==> src/rtl/exc_sequencer.sv <==
// Commit-stage exception / ERET sequencer. It prioritises the exception sources and pulses the CP0 exception write port once.
// It then flushes the pipeline and redirects fetch to the exception vector or to EPC.
module exc_sequencer #(
  parameter logic [31:0] EXC_VECTOR   = 32'hBFC0_0380,
  parameter int          FLUSH_CYCLES = 2
) (
  input  logic        clk,
  input  logic        rst,
  input  logic        commit_valid,
  input  logic [31:0] commit_pc,
  input  logic        commit_bd,
  input  logic        exc_if_adel,
  input  logic        exc_ri,
  input  logic        exc_ov,
  input  logic        exc_sys,
  input  logic        exc_bp,
  input  logic        exc_mem_adel,
  input  logic        exc_mem_ades,
  input  logic [31:0] mem_badvaddr,
  input  logic        commit_eret,
  input  logic        allow_interrupt,
  input  logic [7:0]  interrupt_flag,
  input  logic [31:0] epc_address,
  output logic        exp_en,
  output logic        exp_badvaddr_en,
  output logic [31:0] exp_badvaddr,
  output logic        exp_bd,
  output logic [4:0]  exp_code,
  output logic [31:0] exp_epc,
  output logic        exl_clean,
  output logic        commit_kill,
  output logic        commit_stall,
  output logic        flush,
  output logic        redirect_valid,
  output logic [31:0] redirect_pc,
  input  logic        redirect_ready,
  output logic [1:0]  dbg_state
);

  typedef enum logic [1:0] {
    S_IDLE     = 2'd0,
    S_FLUSH    = 2'd1,
    S_REDIRECT = 2'd2
  } state_t;

  localparam int            CW         = $clog2(FLUSH_CYCLES + 1);
  localparam logic [CW-1:0] FLUSH_LOAD = CW'(FLUSH_CYCLES);

  state_t        state, state_nxt;
  logic [CW-1:0] flush_cnt;

  logic          irq;
  logic          exc_hit;
  logic [4:0]    exc_code_w;
  logic          badv_en_w;
  logic [31:0]   badv_w;
  logic          trigger;
  logic          take_eret;

  logic [4:0]    last_code;
  logic          last_bd;
  logic [31:0]   target_q;

  assign irq = allow_interrupt & (|interrupt_flag);

  // Fixed-priority encoder; the interrupt outranks every synchronous exception.
  always_comb begin
    exc_hit    = 1'b1;
    exc_code_w = 5'd0;
    badv_en_w  = 1'b0;
    badv_w     = 32'd0;
    if (irq) begin
      exc_code_w = 5'd0;
    end else if (exc_if_adel) begin
      exc_code_w = 5'd4;
      badv_en_w  = 1'b1;
      badv_w     = commit_pc;
    end else if (exc_ri) begin
      exc_code_w = 5'd10;
    end else if (exc_ov) begin
      exc_code_w = 5'd12;
    end else if (exc_sys) begin
      exc_code_w = 5'd8;
    end else if (exc_bp) begin
      exc_code_w = 5'd9;
    end else if (exc_mem_adel) begin
      exc_code_w = 5'd4;
      badv_en_w  = 1'b1;
      badv_w     = mem_badvaddr;
    end else if (exc_mem_ades) begin
      exc_code_w = 5'd5;
      badv_en_w  = 1'b1;
      badv_w     = mem_badvaddr;
    end else begin
      exc_hit = 1'b0;
    end
  end

  assign trigger   = ~rst & commit_valid & (state == S_IDLE) & (exc_hit | commit_eret);
  assign take_eret = trigger & ~exc_hit;

  // State register and flush down-counter.
  always_ff @(posedge clk) begin
    if (rst) begin
      state     <= S_IDLE;
      flush_cnt <= '0;
    end else begin
      state <= state_nxt;
      if (trigger)
        flush_cnt <= FLUSH_LOAD;
      else if (state == S_FLUSH && flush_cnt != '0)
        flush_cnt <= flush_cnt - 1'b1;
    end
  end

  // Redirect handshake: redirect_valid rises in REDIRECT and stays high with a
  // stable redirect_pc until the first cycle redirect_ready is seen high;
  // redirect_ready is ignored whenever redirect_valid is low.
  always_comb begin
    state_nxt = state;
    case (state)
      S_IDLE:     if (trigger) state_nxt = S_FLUSH;
      S_FLUSH:    if (flush_cnt == {{(CW-1){1'b0}}, 1'b1}) state_nxt = S_REDIRECT;
      S_REDIRECT: if (redirect_ready) state_nxt = S_IDLE;
      default:    state_nxt = S_IDLE;
    endcase
  end

  always_comb begin
    commit_kill    = trigger & ~take_eret;
    commit_stall   = (state != S_IDLE);
    flush          = (state == S_FLUSH);
    redirect_valid = (state == S_REDIRECT);
    redirect_pc    = target_q;
    dbg_state      = state;
  end

  // Capture the CP0 write payload at trigger; exp_en is a one-cycle pulse.
  always_ff @(posedge clk) begin
    if (rst) begin
      exp_en          <= 1'b0;
      exp_badvaddr_en <= 1'b0;
      exp_badvaddr    <= 32'd0;
      exp_bd          <= 1'b0;
      exp_code        <= 5'd0;
      exp_epc         <= 32'd0;
      exl_clean       <= 1'b0;
      target_q        <= 32'd0;
      last_code       <= 5'd0;
      last_bd         <= 1'b0;
    end else begin
      exp_en <= trigger;
      if (trigger) begin
        if (take_eret) begin
          exp_code        <= last_code;
          exp_bd          <= last_bd;
          exp_epc         <= epc_address;
          exp_badvaddr_en <= 1'b0;
          exl_clean       <= 1'b1;
          target_q        <= epc_address;
        end else begin
          exp_code        <= exc_code_w;
          exp_bd          <= commit_bd;
          exp_epc         <= commit_bd ? (commit_pc - 32'd4) : commit_pc;
          exp_badvaddr_en <= badv_en_w;
          exp_badvaddr    <= badv_w;
          exl_clean       <= 1'b0;
          target_q        <= EXC_VECTOR;
          last_code       <= exc_code_w;
          last_bd         <= commit_bd;
        end
      end
    end
  end

endmodule

==> config.mk <==
export PLATFORM = asap7
export DESIGN_NAME = exc_sequencer
export DESIGN_NICKNAME = d
export VERILOG_FILES = /design/src/rtl/exc_sequencer.sv
export SDC_FILE = /design/constraint.sdc
export NUM_CORES = 1
export LEC_CHECK = 0
export BUFFER_PORTS_ARGS = -buffer_cell BUFx4_ASAP7_75t_R
export CAP_MARGIN = 30
export CORE_AREA = 1 1 15.3 15.5
export CORNER = TC
export DETAILED_ROUTE_END_ITERATION = 8
export DIE_AREA = 0 0 16.3 16.5
export GPL_TIMING_DRIVEN = 0
export PLACE_DENSITY_LB_ADDON = 0.25
export SYNTH_ARGS = -nofsm -noshare
export SYNTH_HDL_FRONTEND = slang
export SYNTH_SLANG_ARGS = --single-unit
==> constraint.sdc <==
# times in ps, capacitances in fF
create_clock -name clk -period 757 [get_ports clk]
set_clock_uncertainty 20 [all_clocks]
set_input_delay 227.1 -clock clk [delete_from_list [all_inputs] [get_ports clk]]
set_output_delay 227.1 -clock clk [all_outputs]
set_load 5 [all_outputs]
==> asap7_excerpts/config.mk <==
# From asap7/config.mk (excerpt)
# A value set with ?= is a default, which the design's own settings replace.
export DONT_USE_CELLS          = *x1p*_ASAP7* *xp*_ASAP7*
export DONT_USE_CELLS          += SDF* ICG*
export PLACE_DENSITY ?= 0.60
export MIN_ROUTING_LAYER       ?= M2
export MIN_CLK_ROUTING_LAYER   ?= M4
export MAX_ROUTING_LAYER       ?= M7
==> asap7_excerpts/tech.lef <==
# From asap7/lef/asap7_tech_1x_201209.lef (excerpt)
LAYER M1
  TYPE ROUTING ;
  DIRECTION VERTICAL ;
  PITCH 0.036 ;
  WIDTH 0.018 ;
END M1
LAYER M2
  TYPE ROUTING ;
  DIRECTION HORIZONTAL ;
  WIDTH 0.018 ;
  PITCH 0.045 0.036 ;
END M2
LAYER M3
  TYPE ROUTING ;
  DIRECTION VERTICAL ;
  PITCH 0.036 ;
  WIDTH 0.018 ;
END M3
LAYER M4
  TYPE ROUTING ;
  DIRECTION HORIZONTAL ;
  PITCH 0.048 ;
  WIDTH 0.024 ;
END M4
LAYER M5
  TYPE ROUTING ;
  DIRECTION VERTICAL ;
  PITCH 0.048 ;
  WIDTH 0.024 ;
END M5
LAYER M6
  TYPE ROUTING ;
  DIRECTION HORIZONTAL ;
  PITCH 0.064 ;
  WIDTH 0.032 ;
END M6
LAYER M7
  TYPE ROUTING ;
  DIRECTION VERTICAL ;
  PITCH 0.064 ;
  WIDTH 0.032 ;
  TYPE ROUTING ;
  DIRECTION VERTICAL ;
END M7
# From asap7/lef/asap7sc7p5t_28_R_1x_220121a.lef (excerpt)
SITE asap7sc7p5t
  CLASS CORE ;
  SIZE 0.054 BY 0.270 ;
END asap7sc7p5t
==> asap7_excerpts/setRC.tcl <==
# From asap7/setRC.tcl (excerpt)
# Resistance in kohm and capacitance in fF, per um of wire. Final timing uses extracted values instead.
set_layer_rc -layer M2 -resistance 4.62311E-02 -capacitance 1.84542E-01
set_layer_rc -layer M3 -resistance 3.63251E-02 -capacitance 1.53955E-01
set_layer_rc -layer M4 -resistance 2.03083E-02 -capacitance 1.89434E-01
set_layer_rc -layer M5 -resistance 1.93005E-02 -capacitance 1.71593E-01
set_layer_rc -layer M6 -resistance 1.18619E-02 -capacitance 1.76146E-01
set_layer_rc -layer M7 -resistance 1.25311E-02 -capacitance 1.47030E-01
set_wire_rc -signal -resistance 3.23151E-02 -capacitance 1.73323E-01
set_wire_rc -clock -resistance 5.13971E-02 -capacitance 1.44549E-01
==> asap7_excerpts/cells.lib <==
/* Parts of the Liberty data used for synthesis and timing (excerpt, values as in the source).
   Cells: for some kinds of gate, the type with the most instances after synthesis of the first run.
   Some cells of the worst setup path after synthesis of the first run are included. Some of that
   path's arcs have their delay table, in full. Units and nominal conditions, the same in each file,
   are given once. Everything else is left out. */
/* asap7/lib/NLDM/asap7sc7p5t_AO_RVT_TT_nldm_211120.lib.gz */
library (asap7sc7p5t_AO_RVT_TT_nldm_211120) {
  delay_model : table_lookup;
  capacitive_load_unit (1,ff);
  leakage_power_unit : "1pW";
  time_unit : "1ps";
  voltage_unit : "1V";
  input_threshold_pct_fall : 50;
  input_threshold_pct_rise : 50;
  nom_temperature : 25;
  nom_voltage : 0.7;
  output_threshold_pct_fall : 50;
  output_threshold_pct_rise : 50;
  slew_lower_threshold_pct_fall : 10;
  slew_lower_threshold_pct_rise : 10;
  slew_upper_threshold_pct_fall : 90;
  slew_upper_threshold_pct_rise : 90;
  operating_conditions (PVT_0P7V_25C) {
    process : 1;
    temperature : 25;
    voltage : 0.7;
  }
  cell (AO32x1_ASAP7_75t_R) {
    area : 0.11664;
    leakage_power () {
      value : 118.948;
    }
    pin (Y) {
      direction : output;
      function : "(A1 * A2 * A3) + (B1 * B2)";
      max_capacitance : 46.08;
    }
    pin (A1) {
      direction : input;
      capacitance : 0.502399;
    }
    pin (A2) {
      direction : input;
      capacitance : 0.416872;
    }
    pin (A3) {
      direction : input;
      capacitance : 0.465327;
    }
    pin (B1) {
      direction : input;
      capacitance : 0.443051;
    }
    pin (B2) {
      direction : input;
      capacitance : 0.401133;
    }
  }
}
/* asap7/lib/NLDM/asap7sc7p5t_INVBUF_RVT_TT_nldm_220122.lib.gz */
library (asap7sc7p5t_INVBUF_RVT_TT_nldm_211120) {
  lu_table_template (delay_template_7x7_x1) {
    variable_1 : input_net_transition;
    variable_2 : total_output_net_capacitance;
  }
  cell (INVx1_ASAP7_75t_R) {
    area : 0.04374;
    leakage_power () {
      value : 51.1588;
    }
    pin (Y) {
      direction : output;
      function : "!A";
      max_capacitance : 46.08;
    }
    pin (A) {
      direction : input;
      capacitance : 0.619928;
    }
  }
  cell (INVx2_ASAP7_75t_R) {
    area : 0.05832;
    pin (Y) {
      direction : output;
      function : "!A";
      max_capacitance : 92.16;
      timing () {
        related_pin : "A";
        timing_sense : negative_unate;
        timing_type : combinational;
        cell_fall (delay_template_7x7_x1) {
          index_1 ("5, 10, 20, 40, 80, 160, 320");
          index_2 ("1.44, 2.88, 5.76, 11.52, 23.04, 46.08, 92.16");
          values ( \
            "5.72438, 8.12161, 12.8499, 22.1735, 40.862, 78.2716, 153.012", \
            "7.30973, 9.83937, 14.5092, 23.8839, 42.5137, 79.938, 154.639", \
            "9.59509, 12.9774, 18.1067, 27.4291, 46.1422, 83.5147, 158.124", \
            "12.5998, 17.2747, 24.2315, 34.7631, 53.3924, 90.5851, 165.239", \
            "16.4394, 22.9061, 32.6405, 46.77, 67.9027, 104.956, 179.416", \
            "21.1929, 30.1373, 43.4081, 62.7872, 91.71, 134.283, 208.809", \
            "26.7563, 38.9331, 57.5861, 84.5454, 124.127, 182.486, 267.653" \
          );
        }
      }
    }
    pin (A) {
      direction : input;
      capacitance : 1.19281;
    }
  }
}
/* asap7/lib/NLDM/asap7sc7p5t_SEQ_RVT_TT_nldm_220123.lib */
library (asap7sc7p5t_SEQ_RVT_TT_nldm_220123) {
  cell (DFFHQNx1_ASAP7_75t_R) {
    area : 0.2916;
    leakage_power () {
      value : 229.737;
    }
    pin (QN) {
      direction : output;
      function : "IQN";
      max_capacitance : 46.08;
    }
    pin (CLK) {
      direction : input;
      capacitance : 0.474736;
    }
    pin (D) {
      direction : input;
      capacitance : 0.558822;
    }
    ff (IQN,IQNN) {
      clocked_on : "CLK";
      next_state : "!D";
    }
  }
}
/* asap7/lib/NLDM/asap7sc7p5t_SIMPLE_RVT_TT_nldm_211120.lib.gz */
library (asap7sc7p5t_SIMPLE_RVT_TT_nldm_211120) {
  lu_table_template (delay_template_7x7_x1) {
    variable_1 : input_net_transition;
    variable_2 : total_output_net_capacitance;
  }
  cell (OR4x1_ASAP7_75t_R) {
    area : 0.10206;
    pin (Y) {
      direction : output;
      function : "(A) + (B) + (C) + (D)";
      max_capacitance : 46.08;
      timing () {
        related_pin : "D";
        timing_sense : positive_unate;
        timing_type : combinational;
        cell_fall (delay_template_7x7_x1) {
          index_1 ("5, 10, 20, 40, 80, 160, 320");
          index_2 ("0.72, 1.44, 2.88, 5.76, 11.52, 23.04, 46.08");
          values ( \
            "36.674, 40.7448, 47.3437, 58.3922, 78.1093, 115.792, 190.54", \
            "37.6846, 41.7428, 48.3407, 59.393, 79.099, 116.809, 191.546", \
            "39.549, 43.6281, 50.2253, 61.2706, 80.98, 118.685, 193.412", \
            "42.9612, 47.0284, 53.5922, 64.6341, 84.3385, 122.039, 196.768", \
            "47.8582, 52.0525, 58.8766, 70.0989, 89.9795, 127.712, 202.461", \
            "54.7942, 59.236, 66.3184, 77.8726, 98.0583, 136.125, 210.858", \
            "65.7483, 70.5089, 78.165, 90.1969, 110.737, 148.931, 224.166" \
          );
        }
      }
    }
    pin (A) {
      direction : input;
      capacitance : 0.596175;
    }
    pin (B) {
      direction : input;
      capacitance : 0.551855;
    }
    pin (C) {
      direction : input;
      capacitance : 0.547777;
    }
    pin (D) {
      direction : input;
      capacitance : 0.567232;
    }
  }
}
Word-level counts from Yosys, hierarchy flattened --
Cells that the tools add are included.
Word-level totals: register bits after elaboration 109, output and inout port bits 111
Cells by class: add/sub/neg operators 2, eq/ne operators 6, multiplexer cells 41, bitwise gates (word level) 10, reduce and logical (&&, ||, !) cells 9
Operator list (number):
- $mux 32 | 11
- $sub 32x3->32 const B | 1
- $mux 4 | 6
- $mux 1 | 16
- $mux 2 | 5
- $reduce_or 8->1 | 1
- $and 1x1->1 | 6
- $mux 3 | 2
- $pmux 2 s3 | 1
- $reduce_bool 2->1 | 3
- $eq 2x1->1 const B | 2
- $ne 2x1->1 const B | 2
- $not 1->1 | 3
- $reduce_and 3->1 | 1
- $eq 2x2->1 const B | 1
- $logic_not 2->1 | 1
- $ne 2x2->1 const B | 1
- $reduce_and 2->1 | 1
- $reduce_or 2->1 | 1
- $sub 2x1->2 const B | 1
- $logic_and 1x1->1 | 1
- $or 1x1->1 | 1

Longest topological paths before layout --
Gate-level depths: netlist of the first run.
word-level depth 13, gate-level depth with buffers 8, depth with buffers taken out 6

Worst setup path before layout of the first run --
No wires, ideal clock.
kind input to output, start point input port exc_sys, end point output port commit_kill, data arrival time 409.3 ps, path slack 100.6 ps, cell stages on the path 6, buffers on the path 2, cell sequence OR4x1 OR4x2 OAI21x1 INVx2 BUFx6f BUFx6f
On the way: word-level cells in the longest chain between the ends 10
RTL lines:
- from (decl) | RTL line 15 | input logic exc_sys,
- $mux 1 * | RTL line 82 | end else if (exc_sys) begin
- $mux 1 * | RTL line 80 | end else if (exc_ov) begin
- $mux 1 * | RTL line 78 | end else if (exc_ri) begin
- $mux 1 * | RTL line 74 | end else if (exc_if_adel) begin
- $mux 1 * | RTL line 72 | if (irq) begin
- $or 1x1->1 | RTL line 99 | assign trigger = ~rst & commit_valid & (state == S_IDLE) & (exc_hit | commit_eret);
- $and 1x1->1 | RTL line 99
- $and 1x1->1 | RTL line 100 | assign take_eret = trigger & ~exc_hit;
- $not 1->1 (no source line)
- $and 1x1->1 * | RTL line 130 | commit_kill = trigger & ~take_eret;
- to (decl) | RTL line 31 | output logic commit_kill,
Every way passes the cells marked *; elsewhere a longest branch is shown, timed or not.

Final worst setup path of the first run --
start point input port exc_ri, end point output port commit_kill
On the way: word-level cells in the longest chain between the ends 8
RTL lines:
- from (decl) | RTL line 13 | input logic exc_ri,
- $mux 1 * | RTL line 78
- $mux 1 * | RTL line 74
- $mux 1 * | RTL line 72
- $or 1x1->1 | RTL line 99
- $and 1x1->1 | RTL line 99
- $and 1x1->1 | RTL line 100
- $not 1->1 (no source line)
- $and 1x1->1 * | RTL line 130
Marked as above.

Cells and area after synthesis of the first run, for the excerpt's cell types --
Cells by type:
- INVx1 | number 123, area of all instances 5.380 µm²
- DFFHQNx1 | number 108, area of all instances 31.493 µm²
- AO32x1 | number 38, area of all instances 4.432 µm²
- OR4x1 | number 31, area of all instances 3.164 µm²
- INVx2 | number 2, area of all instances 0.117 µm²
- other types (32) | number 325, area of all instances 35.808 µm²
- total | number 627, area of all instances 80.394 µm²

Cell delays on the worst setup path before layout of the first run --
No wires, ideal clock.
Start of the path: kind input to output, arrival at the input port 227.1 ps
Arc by arc:
- OR4x1 | arc D->Y, edges fall->fall, slew at the input 0.0 ps, load 2.02 fF, arc delay 42.4 ps
- OR4x2 | arc D->Y, edges fall->fall, slew at the input 23.1 ps, load 4.84 fF, arc delay 58.6 ps
- OAI21x1 | arc A1->Y, edges fall->rise, slew at the input 29.4 ps, load 2.36 fF, arc delay 24.6 ps
- INVx2 | arc A->Y, edges rise->fall, slew at the input 31.6 ps, load 1.74 fF, arc delay 12.2 ps
- BUFx6f | arc A->Y, edges fall->fall, slew at the input 13.1 ps, load 6.16 fF, arc delay 21.3 ps
- BUFx6f | arc A->Y, edges fall->fall, slew at the input 11.7 ps, load 9.67 fF, arc delay 23.1 ps
End of the path: data arrival time 409.3 ps, required time 509.9 ps, path slack 100.6 ps

==> qor.txt, run 1 <==
DRC = 0
Crit path max fanout = 10
Yosys top cell by area = DFFHQNx1
Crit-path max cell delay = 61 ps
GRT Residual Overflow = 0
IO buf count = 223
Vias per cell = 7.074
DRT Wirelength = 2299 um
Unrepaired setup endpoints after global routing = no
Initial Util = 39.41%
R2r startpoint = dbg_state[0]
Final period util = 95.94%
Tot GR Track Use = 10.42%
WL M3 = 1010 um
Critical-path top delay cell = OR4x2
H-Tree Depth = 3
Total Neg Setup Slack = 0 ps
Vias in the first global route = 6526
Finished Layout Cells = 972
Final Hold Fails = 0
Post-Synthesis Cells = 627
CP Capture Type = output port
Critical path class = in2out
Via count = 6876
Worst IR Drop VDD = 1.304 mV
CTS tree = done
Postcts setup bufs = 0
# placed instances = 956
Asr flop ratio synth = 0%
PostCTS Resize Cnt = 0
Ys flop type = DFFHQNx1
Lkg Pwr = 104.6 nW
CP top delay family = buffers and inverters
ANT cells = 0
CORE AREA = 204.0 um2
Worst reg2reg setup slack = 428 ps
Post-layout util = 53.11%
Worst hold slack = 30.84 ps
Worst reg2reg path depth = 7
Clk root buf = BUFx4
WP buf/inv = 5
Syn Nets = 745
RD Place Congestion = 0.5605
Largest net degree at the start of global routing = 19
First drt pass iteration count = 4
M4 wire length = 294 um
Synth area leaders = DFFHQNx1 (39%), INVx1 (6.7%), OAI22x1 (5.8%), AO32x1 (5.5%), AOI21x1 (4.2%)
Slew Viols, Final = 0
Max-cap violations = 0
Critical path launch point type = input port
Hold depth = 1
R2r endpoint = exp_epc[31]
Ys Warns = 1
Total CTS buffers = 9
Yosys cell types = 37
Synth-to-Final Area Change = 34.77%
Cell row count = 53
Syn avg cell area = 0.1282 um2
Starting DRT DRC Count = 130
Hold crit path type = reg2reg
Chip width = 16.30 um
Minimum clock period = 726.3 ps
CP cell instances = BUFx4, OR4x1, OR4x2, OAI21x1, INVx2, BUFx6f, BUFx6f, BUFx4
Hold wc startpoint = exp_badvaddr[30]
Final setup viols = 0
Nets = 979
#FFs+latches synth = 108
Synth top area share = 39.17%
Clk slew on worst S/H paths = 32 ps
Hold Path End = exp_badvaddr[30]
ANT nets after route = 0
WP data arrival = 479 ps
Die H = 16.50 um
CTS hold repair buffers = 0
Status = complete, no violations
Top-level port count = 229
# clock sinks = 108
Headroom to the max-slew limit = 79.54%
Register area share after synthesis = 39.17%
Clock tree buffer depth = 2
Share of layout cells above drive strength 1 = 44.92%
CP required = 510 ps
Fmax achieved = 1377 MHz
Routed wire per std cell = 2.365 um
DRT M2 WL = 844 um
First-pass GRT wire length = 3451 um
Detail Placement HPWL = 1895 um
Synthesized area = 80.39 um2
Worst-Margin Slew = 65.47 ps
Clk Latency, worst-skew pair = 68 ps
Pwr per Cell Area = 3585 mW/mm2
Die area = 269.0 um2
==> layout by cell type (no fill, tap or decap), types with 2 or more instances in the layout <==
| cell | synthesis | final |
|---|---|---|
| AOI21x1 | 29 | 29 |
| XNOR2x2 | 18 | 18 |
| AND5x1 | 2 | 2 |
| AO21x1 | 31 | 31 |
| BUFx3 | 7 | 7 |
| AO221x1 | 3 | 3 |
| AND3x1 | 8 | 8 |
| NOR3x1 | 4 | 4 |
| OAI21x1 | 9 | 9 |
| BUFx2 | 28 | 28 |
| NOR2x1 | 7 | 7 |
| OR3x1 | 29 | 29 |
| BUFx4 | 0 | 232 |
| OR2x2 | 14 | 14 |
| OAI22x1 | 32 | 32 |
| NAND2x1 | 11 | 11 |
| INVx2 | 2 | 2 |
| AND2x2 | 37 | 37 |
| INVx5 | 0 | 2 |
| OA211x2 | 3 | 3 |
| BUFx6f | 6 | 6 |
| AND4x1 | 2 | 2 |
| AO222x2 | 12 | 12 |
| AOI221x1 | 2 | 2 |
| OR5x1 | 5 | 5 |
| OA21x2 | 15 | 15 |
| OR4x1 | 31 | 31 |
| AO32x1 | 38 | 38 |
| XOR2x2 | 3 | 3 |
| DFFHQNx1 | 108 | 108 |
| INVx1 | 123 | 123 |
==> layer usage <==
layer,GRT usage (%),share of wire [%],up-vias
M7,0,0,-
M4,4.558,13,141
M3,19.01,44,479
M6,0,0,0
M1,-,-,2651
M5,4.508,6.5,2
M2,23.31,37,3603
==> state kept, by name (all words and copies together), names as in the netlist, 2 cells and up <==
name / count
dbg_state: 2
exp_badvaddr: 32
exp_epc: 32
flush_cnt: 2
last_code: 4
redirect_pc: 32
==> per-stage QoR <==
step | power [mW] | setup slack, ps | instance area (um2)
floorplan | 0.2472 | 100.6 | 80.39
global placement | 0.2894 | 32.67 | 106.2
detailed placement | 0.2896 | 32.60 | 106.2
CTS | 0.3910 | 32.41 | 108.3
global route | 0.3988 | 24.68 | 108.3
finish | 0.3884 | 30.75 | 108.3
==> how the worst max path moves through the flow <==
stage	start	slack (ps)	to	cells past startpoint
after floorplan	exc_sys	101	commit_kill	6
after global placement	exc_ri	33	commit_kill	8
after detailed placement	exc_ri	33	commit_kill	8
after CTS	exc_ri	32	commit_kill	8
after global routing	exc_ri	25	commit_kill	8
final	exc_ri	31	commit_kill	8
==> cell families (layout without fill, tap and decap cells) <==
group / Yosys count / after routing / synth area share (%)
DFF: 108 / 108 / 39.17
and+or+nand+nor: 152 / 152 / 17.86
buffers and inverters: 166 / 405 / 11.23
xor gates and xnor gates: 22 / 22 / 4.407
other: 1 / 1 / 0.05441
AOI/OAI and AO/OA: 178 / 178 / 27.28
==> cell usage after synthesis, types with 4 or more instances <==
master,number
INVx1,123
OR5x1,5
AND2x2,37
AOI21x1,29
DFFHQNx1,108
AO32x1,38
BUFx3,7
NAND2x1,11
OA21x2,15
AO222x2,12
OR2x2,14
NOR2x1,7
BUFx6f,6
OAI22x1,32
OR3x1,29
BUFx2,28
AO21x1,31
NOR3x1,4
OAI21x1,9
XNOR2x2,18
AND3x1,8
OR4x1,31
==> power by group <==
group / switching [mW] / leakage [nW] / internal, mW
Clock: 0.0603 / 2.77 / 0.0461
Sequential: 0.00335 / 24.0 / 0.179
Combinational: 0.0523 / 77.8 / 0.0477
Total: 0.116 / 105 / 0.272
==> area by class of cell <==
cell class / instances / area [um2]
sequential: 108 / 31.49
tie: 1 / 0.04374
clock buffer: 12 / 1.677
inverter: 125 / 5.497
tap: 106 / 3.091
timing repair buffer: 223 / 22.76
buffer: 41 / 3.528
multi-input combinational: 352 / 39.83
fill: 1117 / 95.66
clock inverter: 4 / 0.4228
(Power assumes the default switching activity.)
==> run 2, diff against run 1 <==
--- a/config.mk
+++ b/config.mk
@@ -5,12 +5,13 @@
 export SDC_FILE = /design/constraint.sdc
 export NUM_CORES = 1
 export LEC_CHECK = 0
+export ABC_AREA = 1
 export BUFFER_PORTS_ARGS = -buffer_cell BUFx4_ASAP7_75t_R
 export CAP_MARGIN = 30
-export CORE_AREA = 1 1 15.3 15.5
+export CORE_AREA = 1 1 16.5 16.7
 export CORNER = TC
 export DETAILED_ROUTE_END_ITERATION = 8
-export DIE_AREA = 0 0 16.3 16.5
+export DIE_AREA = 0 0 17.5 17.7
 export GPL_TIMING_DRIVEN = 0
 export PLACE_DENSITY_LB_ADDON = 0.25
 export SYNTH_ARGS = -nofsm -noshare
==> qor.txt, run 2 <==
Vias per cell = 6.377 (-9.9%)
Top-level port count = 229 (unchanged)
Clock tree buffer depth = 2 (unchanged)
DRC = 0 (unchanged)
Commonest non-fill, non-tap cells in the layout = BUFx4 (234), INVx1 (157), DFFHQNx1 (108)
Status = complete, no violations
First-pass GRT wire length = 3762 um (+9.0%)
Starting DRT DRC Count = 129 (-0.77%)
CP required = 510 ps (about the same)
Yosys cell types = 35 (-5.4%)
Largest net degree at the start of global routing = 18 (-1)
CTS hold repair buffers = 0 (unchanged)
Ys Warns = 1 (unchanged)
ANT cells = 0 (unchanged)
CORE AREA = 237.7 um2 (+17%)
Yosys top cell by area = DFFHQNx1
Critical path class = in2out
Clk root buf = BUFx4
DRT Wirelength = 2516 um (+9.4%)
Pwr per Cell Area = 3625 mW/mm2 (+1.1%)
Asr flop ratio synth = 0% (unchanged)
RD Place Congestion = 0.5471 (-2.4%)
Max-cap violations = 0 (unchanged)
Clk slew on worst S/H paths = 32 ps (about the same)
Chip width = 17.50 um (+7.4%)
Hold crit path type = reg2reg
Ys flop type = DFFHQNx1
Final period util = 91.53% (-4.4 points)
Fmax achieved = 1443 MHz (+4.8%)
Cell row count = 57 (+7.5%)
Register area share after synthesis = 33.40% (-5.8 points)
Postcts setup bufs = 0 (unchanged)
CTS tree = done
Initial Util = 39.67% (+0.26 points)
PostCTS Resize Cnt = 0 (unchanged)
Worst IR Drop VDD = 1.154 mV (-12%)
Critical path launch point type = input port
Lkg Pwr = 116.6 nW (+11%)
Worst-Margin Slew = 71.70 ps (+6.224 ps)
Minimum clock period = 692.9 ps (-33.33 ps)
Final Hold Fails = 0 (unchanged)
Adder-cell area share of the yosys netlist = 0% (unchanged)
IO buf count = 225 (+0.90%)
ANT nets after route = 0 (unchanged)
Synthesized area = 94.29 um2 (+17%)
Worst hold slack = 30.93 ps (+0.08130 ps)
Tot GR Track Use = 9.752% (-0.66 points)
Die area = 309.8 um2 (+15%)
Syn avg cell area = 0.1142 um2 (-11%)
Synth-to-Final Area Change = 29.84%
Slew Viols, Final = 0 (unchanged)
Nets = 1180 (+21%)
Detail Placement HPWL = 2086 um (+10%)
First drt pass iteration count = 3 (-1)
Die H = 17.70 um (+7.3%)
Crit path max fanout = 10 (unchanged)
GRT Residual Overflow = 0 (unchanged)
Routed wire per std cell = 2.130 um (-9.9%)
# clock sinks = 108 (unchanged)
H-Tree Depth = 3 (unchanged)
#FFs+latches synth = 108 (unchanged)
Total Neg Setup Slack = 0 ps (unchanged)
Simple-Gate Fraction of Synth Area = 33.88% (+16 points)
Synth top area share = 33.40% (-5.8 points)
Post-Synthesis Cells = 826 (+32%)
Share of layout cells above drive strength 1 = 34.49% (-10 points)
Via count = 7531 (+9.5%)
Top-count cell post-synth = INVx1
Headroom to the max-slew limit = 77.59% (-1.9 points)
Final setup viols = 0 (unchanged)
Commonest non-fill, non-tap cell in the layout = BUFx4
WP data arrival = 446 ps (-33 ps)
Clk Latency, worst-skew pair = 69 ps (about the same)
Top cells by count, synth = INVx1 (157), DFFHQNx1 (108), NAND2x1 (86), NOR2x1 (77), OR3x1 (71)
Post-synthesis compound-gate area fraction = 18.52% (-8.8 points)
Unrepaired setup endpoints after global routing = no
Vias in the first global route = 7155 (+9.6%)
Post-synthesis xor/xnor area fraction = 2.041% (-2.4 points)
Total CTS buffers = 9 (unchanged)
CP Capture Type = output port
Syn Nets = 944 (+27%)
Largest family of logic cells by synthesized area = simple AND/OR/NAND/NOR gates
Synth area leaders = DFFHQNx1 (33%), NAND2x1 (8.0%), INVx1 (7.3%), NOR2x1 (7.1%), OR3x1 (6.6%)
[run 2: power by group]
group,internal [mW],switching (mW)
registers,0.190,0.00723
clock network,0.0328,0.0605
logic,0.0665,0.0865
[run 2: final cells by class]
| cell class | instances | area [um2] |
|---|---|---|
| Fill cell | 1339 | 115.3 |
| Tie cell | 1 | 0.04374 |
| Multi-Input combinational cell | 512 | 51.34 |
| Inverter | 166 | 7.523 |
| Clock inverter | 4 | 0.5832 |
| Tap cell | 114 | 3.324 |
| Timing Repair Buffer | 225 | 22.96 |
| Buffer | 39 | 3.893 |
| Clock buffer | 12 | 1.268 |
| Sequential cell | 108 | 31.49 |
[run 2: worst max-delay path, stage by stage]
cell	delay, ps
BUFx4	21
NOR2x1	16
NAND3x1	26
NOR2x2	18
NAND2x2	22
AND2x4	29
BUFx6f	22
BUFx4f	26
BUFx4	33
[run 2: routing by layer]
layer / wire length (um) / vias up / global-route usage, %
M3: 1070 / 418 / 17.22
M7: 0 / - / 0
M4: 292 / 127 / 4.534
M2: 1009 / 3941 / 22.55
M6: 0 / 0 / 0
M1: - / 3043 / -
M5: 143 / 2 / 3.985
[run 2: cells by family after synthesis]
family | count (synthesis)
AND/OR/NAND/NOR | 338
buffers and inverters | 205
AO/OA/AOI/OAI | 162
flip-flops | 108
XOR/XNOR | 12
other | 1
[run 2: through the flow]
stage               total power [mW]  util, %  instance area (um2)  setup WS [ps]  cells
floorplan                     0.3017        -                94.29          131.3    826
global placement              0.3584    50.73                120.6          66.09   1165
detailed placement            0.3588    50.73                120.6          65.07   1165
CTS                           0.4454    51.51                122.4          65.31   1181
global route                  0.4565    51.51                122.4          55.80   1181
finish                        0.4438    51.51                122.4          64.08   1181
[run 2: final timing paths]
kind	startpoint	endpoint	slack (ps)	depth (start not counted)
min	exp_epc[1]	exp_epc[1]	31	1
min reg2reg	exp_epc[1]	exp_epc[1]	31	1
max	exc_bp	commit_kill	64	9
max reg2reg	dbg_state[1]	exp_epc[29]	439	8
